[config.mk]
export PLATFORM = asap7
export DESIGN_NAME = float_wb_scheduler
export DESIGN_NICKNAME = d
export VERILOG_FILES = /design/src/rtl/float_wb_scheduler.sv
export SDC_FILE = /design/constraint.sdc
export NUM_CORES = 1
export LEC_CHECK = 0
export BUFFER_PORTS_ARGS = -buffer_cell BUFx2_ASAP7_75t_R
export CORE_MARGIN = 1.2
export CORE_UTILIZATION = 50
export CORNER = TC
export DETAILED_ROUTE_END_ITERATION = 7
export PLACE_DENSITY = 0.79
export SKIP_CTS_REPAIR_TIMING = 1
export SYNTH_ARGS = -nofsm -noshare
export SYNTH_HDL_FRONTEND = slang
export SYNTH_SLANG_ARGS = --single-unit
[constraint.sdc]
# times in ps, capacitances in fF
create_clock -name clk -period 810 [get_ports clk]
set_input_delay 121.5 -clock clk [delete_from_list [all_inputs] [get_ports clk]]
set_output_delay 121.5 -clock clk [all_outputs]
set_load 3 [all_outputs]
[src/rtl/float_wb_scheduler.sv]
// Float register-file writeback scheduler: busy scoreboard for decode hazards plus
// a two-channel (FPU / load-return) round-robin arbiter feeding one registered write port.
module float_wb_scheduler #(
   parameter int FPU_FIRST = 1
) (
   input  logic        clk,
   input  logic        rst,
   input  logic        issue_valid,
   input  logic [4:0]  issue_rd,
   input  logic [4:0]  issue_rs1,
   input  logic [4:0]  issue_rs2,
   output logic        stall,
   input  logic        fpu_valid,
   input  logic [4:0]  fpu_rd,
   input  logic [31:0] fpu_data,
   output logic        fpu_ready,
   input  logic        ld_valid,
   input  logic [4:0]  ld_rd,
   input  logic [31:0] ld_data,
   output logic        ld_ready,
   output logic        float_wb_en,
   output logic [4:0]  float_wb_addr,
   output logic [31:0] float_write_data,
   output logic        wb_err
);

   localparam logic PTR_RST_LD = (FPU_FIRST == 0);

   logic [31:0] r_busy;
   logic        r_ptr_ld;
   logic        r_wb_en;
   logic [4:0]  r_wb_addr;
   logic [31:0] r_wb_data;
   logic        r_err;

   logic        w_stall;
   logic        w_fire;
   logic        w_contest;
   logic        w_fpu_gnt;
   logic        w_ld_gnt;
   logic        w_xfer;
   logic [4:0]  w_rd;
   logic [31:0] w_data;
   logic [31:0] w_set;
   logic [31:0] w_clr;
   logic [31:0] w_busy_nxt;

   // Busy bits are cleared asynchronously by rst, so stall is 0 during reset.
   assign w_stall = issue_valid &
                    (r_busy[issue_rs1] | r_busy[issue_rs2] | r_busy[issue_rd]);
   assign w_fire  = issue_valid & ~w_stall;

   assign w_contest = fpu_valid & ld_valid;
   assign w_fpu_gnt = fpu_valid & (~ld_valid | ~r_ptr_ld);
   assign w_ld_gnt  = ld_valid & (~fpu_valid | r_ptr_ld);
   assign w_xfer    = w_fpu_gnt | w_ld_gnt;
   assign w_rd      = w_fpu_gnt ? fpu_rd : ld_rd;
   assign w_data    = w_fpu_gnt ? fpu_data : ld_data;

   // Clear lands with the register-file write; a same-edge issue set overrides it.
   assign w_set      = (w_fire && issue_rd != 5'd0) ? (32'd1 << issue_rd) : 32'd0;
   assign w_clr      = r_wb_en ? (32'd1 << r_wb_addr) : 32'd0;
   assign w_busy_nxt = ((r_busy & ~w_clr) | w_set) & ~32'd1;

   always_ff @(posedge clk or posedge rst) begin
      if (rst) begin
         r_busy    <= 32'd0;
         r_ptr_ld  <= PTR_RST_LD;
         r_wb_en   <= 1'b0;
         r_wb_addr <= 5'd0;
         r_wb_data <= 32'd0;
         r_err     <= 1'b0;
      end else begin
         r_busy  <= w_busy_nxt;
         r_wb_en <= w_xfer && (w_rd != 5'd0);
         if (w_xfer) begin
            r_wb_addr <= w_rd;
            r_wb_data <= w_data;
         end
         if (w_contest)
            r_ptr_ld <= ~r_ptr_ld;
         if (w_xfer && (w_rd != 5'd0) && !r_busy[w_rd])
            r_err <= 1'b1;
      end
   end

   assign stall            = w_stall;
   assign fpu_ready        = w_fpu_gnt;
   assign ld_ready         = w_ld_gnt;
   assign float_wb_en      = r_wb_en;
   assign float_wb_addr    = r_wb_addr;
   assign float_write_data = r_wb_data;
   assign wb_err           = r_err;

endmodule

==> results.toml, run 1 <==
[outcome]
status = "finished, final reports clean"

[sta]
min_period_ps = 581.1
drv_slew = 0
finalHoldViolations = 0
worst_slew_pin_slew_ps = 244.5
fmax_mhz = 1721
hold_ws_ps = 68.81
period_share = 0.7174
finalSetupViolCount = 0
finalClockSkew_ps = 4.424
fin_ws_ps = 228.9
rsz0062_at_grt = "false"
setup-tns-final_ps = 0
max_slew_margin = 0.2360

[drt]
routed_wl_um = 2249
drtAntennaViolNets = 0
dr.first_iter.drc_count = 237
m3_length_um = 1060
drc = 0
first_pass_iters = 4
vias_per_cell = 7.862
wl_m4_um = 301
vias = 7304
post_drt_wl_per_cell_um = 2.421
drt-m2-wl_um = 717

[clocking]
clock-sinks = 71
numCtsBuffers = 9
clkTransAtPathRegs_ps = 22
clk_latency_ps = 65
htree_levels = 3
clockBufferDepth = 2
cts_tree = "built"
ctsRootBufferMaster = "BUFx4"

[layout]
diodes = 0
drive_gt1_frac = 0.3835
nNetsFinal = 927
final_common_cell = "BUFx2"
layout_common_cells = "137 x BUFx2, 97 x AO21x1, 79 x INVx1, 74 x AND2x2"
area_growth_pct = 15.85
stdcell_area_um2 = 94.86
num-fill-cells = 852

[critical_path]
required_ps = 689
startpoint_type = "input pin"
crit_type = "input pin to primary output"
cp-end-kind = "primary output"
worstPathMaxFanout = 25
arrival_ps = 460

[worst_hold_path]
holdCritPathClass = "register to register"

[synth]
netlist_instances = 663
yosysSeqAreaShare = 0.3287
synthFlopType = "DFFASRHQNx1"
ys_warn_count = 1
async_flop_share = 1.000
synth_area_um2 = 81.88
synth.avg_cell_area_um2 = 0.1235
ys_types = 40
synth-seq-cells = 71

[global_route]
grt_pass1_vias = 6582
grt_max_degree = 72
grt_overflow_total = 0
grt_pass1_wl_um = 3381
grt.total_usage = 0.1157

[place]
place_area_um2 = 93.38
place_congestion = 0.6631
numPortBuffers = 135
place_ws_ps = 242.6
hpwl_um = 1665

[floorplan]
die_y_um = 15.20
boundaryPins = 136
start_util = 0.5173
core.rowCount = 46
die_area_um2 = 230.9
die_x_um = 15.20
core_um2 = 158.3

[power]
p_leak_nw = 63.75
p_per_area_nw_per_um2 = 4263
irDropWorstVdd_v = 0.001082
total_power_mw = 0.4044

[run]
drv_cap = 0
[worst max-delay path: stages]
cell and delay, ps:
BUFx2 57, INVx1 39, AND2x2 37, AO221x1 33, OA21x2 26, AOI221x1 19, AND4x2 70, NOR2x1 20
BUFx2 28
[through the flow]
step                      utilization  std cells
after floorplan                     -        733
after global placement         0.5900        914
after detailed placement       0.5900        914
after CTS                      0.5993        929
after global routing           0.5993        929
final                          0.5993        929
[logic make-up (layout without fill, tap and decap cells)]
kind of cell / count (synthesis) / in the layout / share of synthesized area
AND/OR/NAND/NOR: 189 / 189 / 0.2055
XOR/XNOR: 1 / 1 / 0.001959
flip-flops: 71 / 71 / 0.3287
buffers and inverters: 131 / 235 / 0.09776
other: 1 / 71 / 0.0005342
AO/OA/AOI/OAI: 270 / 270 / 0.3656
[power by group]
group | internal (mW) | leakage (nW) | total [mW] | switching [mW]
clock | 0.0280 | 1.71 | 0.0643 | 0.0363
sequential | 0.118 | 11.8 | 0.145 | 0.0274
combinational | 0.0898 | 50.3 | 0.195 | 0.105
total | 0.235 | 63.7 | 0.404 | 0.169
[layer usage]
layer | up-vias | track usage | share of wire
M6 | 0 | 0 | 0
M3 | 692 | 0.2253 | 0.47
M1 | 2630 | - | -
M7 | - | 0 | 0
M4 | 128 | 0.02823 | 0.13
M2 | 3854 | 0.2594 | 0.32
M5 | 0 | 0.05402 | 0.076
[layout make-up]
type | count | area (um2) | share of cell area
Timing Repair Buffer | 138 | 10.10 | 0.1065
Multi-Input combinational cell | 460 | 46.92 | 0.4946
Sequential cell | 71 | 26.91 | 0.2837
Tie cell | 71 | 3.106 | 0.03274
Tap cell | 92 | 2.683 | 0.02828
Clock inverter | 3 | 0.2333 | 0.002459
Inverter | 82 | 3.660 | 0.03858
Clock buffer | 12 | 1.239 | 0.01306
[sequential cells by signal, indices dropped and copies added (netlist names)]
signal and cells:
float_wb_en 1, float_write_data 32, r_busy 31, float_wb_addr 5
wb_err 1, r_ptr_ld 1
[cell usage after synthesis, types with 2 or more instances]
library cell / instances / area, um2
BUFx2: 31 / 2.260
OAI21x1: 9 / 1.050
AO211x2: 4 / 0.9331
BUFx3: 10 / 0.8748
INVx1: 80 / 3.499
AO21x1: 97 / 8.486
AND3x1: 28 / 2.449
OA21x2: 21 / 2.143
NOR2x1: 9 / 0.7873
AO221x1: 11 / 1.604
OA211x2: 49 / 5.715
OR3x1: 13 / 1.137
AND4x1: 4 / 0.4082
AND2x2: 74 / 6.474
DFFASRHQNx1: 71 / 26.91
AO32x2: 7 / 0.9185
AOI21x1: 27 / 3.149
BUFx4f: 2 / 0.2333
NAND2x1: 55 / 4.811
BUFx6f: 5 / 0.7290
AOI211x1: 2 / 0.3499
OA31x2: 2 / 0.4374
AO32x1: 35 / 4.082
[path summary, 6_finish.rpt]
check | cells after the start | start | endpoint | slack [ps]
worst max-delay path | 9 | issue_rd[0] | stall | 229
worst min-delay path | 2 | wb_err | wb_err | 69
min in group asynchronous | 3 | rst | float_write_data[2] | 112
worst min register to register | 2 | wb_err | wb_err | 69
max in group asynchronous | 3 | rst | float_write_data[24] | 642
worst max register to register | 8 | r_ptr_ld | wb_err | 265
Note: power is estimated with default switching activity, not from simulation.
==> run 2, diff against run 1 <==
PLACE_DENSITY = 0.82   (was 0.79)
clock period = 500 ps   (was 810 ps; I/O delays follow)
==> run 2 against run 1 <==
Net effect:
- wire length fell by 5.1%
- count of clock-buffer cells in the layout did not move
- critical path depth fell by 1
- critical endpoint unchanged
- highest routed layer unchanged
==> results.toml, run 2 (synthesis results as in run 1) <==
[layout]
final_common_cell = "BUFx2"
post-route-util = 0.6015
area_growth_pct = 16.28
drive_gt1_frac = 0.3857
largest_reg_flops = 32
stdcell_area_um2 = 95.21
layout_common_cells = "136 x BUFx2, 97 x AO21x1, 79 x INVx1, 74 x AND2x2"
diodes = 0
nNetsFinal = 930

[critical_path]
slowest_stage = "DFFASRHQNx1"
required_ps = 425
crit_type = "register to primary output"
cp-end-kind = "primary output"
worstPathMaxFanout = 5
slowest_delay_ps = 92
cp_cell_sequence = "NAND2x1 > OA211x2 > OR3x1 > NAND3x1 > AO32x1 > AND4x2 > NOR2x1 > BUFx2"
crit_family = "simple AND/OR/NAND/NOR gates"
critical_path_buf_inv_count = 1
arrival_ps = 373
startpoint_type = "register"

[floorplan]
core.rowCount = 46
start_util = 0.5173
core_um2 = 158.3
die_area_um2 = 230.9
die_x_um = 15.20
die_y_um = 15.20
boundaryPins = 136

[clocking]
ctsRootBufferMaster = "BUFx4"
clkTransAtPathRegs_ps = 24
numCtsBuffers = 9
cts_tree = "built"
htree_levels = 3
clk_latency_ps = 63
clock-sinks = 71
clockBufferDepth = 2

[drt]
post_drt_wl_per_cell_um = 2.291
first_pass_iters = 4
dr.first_iter.drc_count = 292
drc = 0
wl_m4_um = 344
routed_wl_um = 2135
drt-m2-wl_um = 708
m3_length_um = 957
vias_per_cell = 7.753
drtAntennaViolNets = 0
vias = 7226

[sta]
period_share = 0.8951
setup-tns-final_ps = 0
worst_slew_pin_slew_ps = 158.5
rsz0062_at_grt = "false"
min_period_ps = 447.6
finalSetupViolCount = 0
fmax_mhz = 2234
drv_slew = 0
max_slew_margin = 0.5048
hold_ws_ps = 28.48
finalClockSkew_ps = 4.581
finalHoldViolations = 0

[outcome]
status = "finished, final reports clean"

[place]
place_area_um2 = 93.65
numPortBuffers = 135
hpwl_um = 1592
place_congestion = 0.6078

[power]
total_power_mw = 0.6587
irDropWorstVdd_v = 0.002402
p_leak_nw = 64.22
p_per_area_nw_per_um2 = 6919

[run]
drv_cap = 0

[global_route]
grt.total_usage = 0.1100
grt_max_degree = 65
grt_overflow_total = 0
grt_pass1_vias = 6229
grt_pass1_wl_um = 3230

[worst_hold_path]
holdCritPathClass = "input pin to register"
==> run 2: final cells by class <==
cell class,count,area [um2]
clock buffer,12,1.341
clock inverter,3,0.2187
fill,882,63.07
inverter,82,3.660
multi-input combinational,460,46.92
sequential,71,26.91
tap,92,2.683
tie,71,3.106
timing repair buffer,141,10.37
==> run 2: worst paths after layout <==
path	endpoint	slack [ps]	depth (start not counted)	start
worst max register to register	wb_err	88	8	r_ptr_ld
worst min-delay path	float_write_data[23]	28	2	fpu_data[23]
worst max-delay path	stall	52	8	r_busy[11]
worst min register to register	wb_err	69	2	wb_err
max in group asynchronous	r_busy[6]	343	3	rst
min in group asynchronous	float_write_data[4]	38	2	rst
==> run 2: layer usage <==
layer,global-route usage,share of wire
M6,0,0
M7,0,0
M4,0.03611,0.16
M2,0.2626,0.33
M5,0.04065,0.058
M3,0.2016,0.45
==> run 2: power breakdown <==
group	internal, mW	total (mW)	switching (mW)
combinational	0.147	0.315	0.168
clock	0.0500	0.109	0.0589
sequential	0.190	0.235	0.0445
==> run 2: stage by stage <==
stage / setup WS (ps) / instances
after floorplan: 106.4 / 733
after global placement: 68.81 / 917
after detailed placement: 65.76 / 917
after CTS: 56.58 / 932
after global routing: 43.25 / 932
final: 52.45 / 932
==> run 3, diff against run 2 <==
--- a/config.mk
+++ b/config.mk
@@ -8,8 +8,8 @@
 export BUFFER_PORTS_ARGS = -buffer_cell BUFx2_ASAP7_75t_R
 export CORE_MARGIN = 1.2
-export CORE_UTILIZATION = 50
+export CORE_UTILIZATION = 51
 export CORNER = TC
 export DETAILED_ROUTE_END_ITERATION = 7
-export PLACE_DENSITY = 0.82
+export PLACE_DENSITY = 0.83
 export SKIP_CTS_REPAIR_TIMING = 1
 export SYNTH_ARGS = -nofsm -noshare
==> constraint.sdc (replaced) <==
# times in ps, capacitances in fF
create_clock -name clk -period 500 [get_ports clk]
set_input_delay 0 -clock clk [delete_from_list [all_inputs] [get_ports clk]]
set_output_delay 0 -clock clk [all_outputs]
set_load 3 [all_outputs]
==> run 3 against run 2 <==
Net effect:
- the flow now finishes with violations (hold timing)
- worst hold slack lost 32 ps
- first-iteration DRC count down 11%
- sequential cell count did not move
- power grew 9.0%
- register-to-register slack got worse by 13 ps
- count of clock-buffer cells in the layout increased by 1
- combinational power is 12% higher
- non-clock buffer count is 142 higher
- setup slack gained 22 ps
- critical path depth is the same
- maximum frequency up 5.2%
- sequential share of layout area fell by 2.9 points
- critical path type is now register to register
- largest cell class unchanged
==> results.toml, run 3 (synthesis results as in run 1) <==
[outcome]
status = "finished with violations"
violations = "hold timing"

[drt]
drtAntennaViolNets = 0
drc = 0
dr.first_iter.drc_count = 259
vias_per_cell = 7.583
routed_wl_um = 2432
vias = 8152
post_drt_wl_per_cell_um = 2.262
first_pass_iters = 4

[global_route]
grt_max_degree = 66
grt_pass1_wl_um = 3284
grt_overflow_total = 0
grt_pass1_vias = 6312
grt.total_usage = 0.1133

[floorplan]
core_um2 = 156.3
boundaryPins = 136
core.rowCount = 46
die_x_um = 15.07
die_area_um2 = 227.1
start_util = 0.5240
die_y_um = 15.07

[run]
drv_cap = 0

[critical_path]
crit_type = "register to register"
reg2reg_to = "wb_err"
arrival_ps = 473
worstPathMaxFanout = 46
cp-end-kind = "register"
reg2reg_slack_ps = 75
r2r_start = "r_ptr_ld"
required_ps = 547
r2r.worst_path.cells = 8
startpoint_type = "register"

[layout]
num-fill-cells = 731
stdcell_area_um2 = 105.9
drive_gt1_frac = 0.4751
fin_cells = 1075
final_common_cell = "BUFx2"
layout_common_cells = "279 x BUFx2, 97 x AO21x1, 79 x INVx1, 74 x AND2x2"
area_growth_pct = 29.35
nNetsFinal = 1072
largest_reg_flops = 32
diodes = 0

[sta]
min_period_ps = 425.4
worst_slew_pin_slew_ps = 162.4
period_share = 0.8507
fmax_mhz = 2351
setup-tns-final_ps = 0
drv_slew = 0
finalSetupViolCount = 0
rsz0062_at_grt = "false"
hold_ws_ps = -3.138
max_slew_margin = 0.4924
finalClockSkew_ps = 4.236
finalHoldViolations = 4

[clocking]
cts_tree = "built"
clockBufferDepth = 2
clkTransAtPathRegs_ps = 24
clk_latency_ps = 65
htree_levels = 3
numCtsBuffers = 9
clock-sinks = 71
ctsRootBufferMaster = "BUFx4"

[place]
numPortBuffers = 135
hpwl_um = 1599
place_area_um2 = 93.47
placed_cells = 915
place_congestion = 0.6057

[worst_hold_path]
holdCritPathClass = "input pin to asynchronous set/reset pin"

[power]
p_per_area_nw_per_um2 = 6779
irDropWorstVdd_v = 0.002339
p_leak_nw = 74.53
total_power_mw = 0.7179
run 3: worst max path at each step:
stage,to,startpoint,slack [ps],cells past startpoint
global route,wb_err,r_ptr_ld,63,8
detailed placement,wb_err,fpu_valid,91,9
floorplan,wb_err,r_ptr_ld,160,10
CTS,wb_err,r_ptr_ld,87,8
global placement,wb_err,fpu_valid,95,9
finish,wb_err,r_ptr_ld,75,8
run 3: layer usage:
metal,up-vias,routed length [um],part of all wire,GRT usage
M1,2921,-,-,-
M2,4300,769,0.32,0.2603
M3,809,1203,0.49,0.2139
M4,118,332,0.14,0.03467
M5,2,121,0.050,0.04716
M6,2,1,0.00041,0
M7,-,5,0.0021,0
run 3: power by group:
part | internal [mW] | switching (mW)
combinational | 0.173 | 0.181
sequential | 0.190 | 0.0450
clock | 0.0652 | 0.0632
total | 0.429 | 0.289
run 3: area by class of cell:
| cell class | count | area [um2] | area share |
|---|---|---|---|
| clock buffer | 13 | 1.677 | 0.01583 |
| clock inverter | 3 | 0.2624 | 0.002478 |
| inverter | 82 | 3.660 | 0.03455 |
| multi-input combinational | 460 | 46.92 | 0.4430 |
| sequential | 71 | 26.91 | 0.2541 |
| tap | 92 | 2.683 | 0.02533 |
| tie | 71 | 3.106 | 0.02932 |
| timing repair buffer | 283 | 20.69 | 0.1953 |
run 3: critical path, cell delays in order (launching register included):
cell	delay (ps)
DFFASRHQNx1	77
INVx1	22
AO21x1	53
INVx4	57
OAI21x1	64
AO221x1	44
AND4x1	33
AO211x2	27
AO211x2	27
run 3: stage by stage:
stage | utilization | hold slack (ps) | worst slack [ps]
2_1_floorplan | - | 7.898 | 159.6
3_3_place_gp | 0.5982 | 24.67 | 95.18
3_5_place_dp | 0.5982 | 24.87 | 90.98
4_1_cts | 0.6106 | -48.34 | 86.56
5_1_grt | 0.6777 | -0.03949 | 62.79
6_report | 0.6777 | -3.138 | 74.63
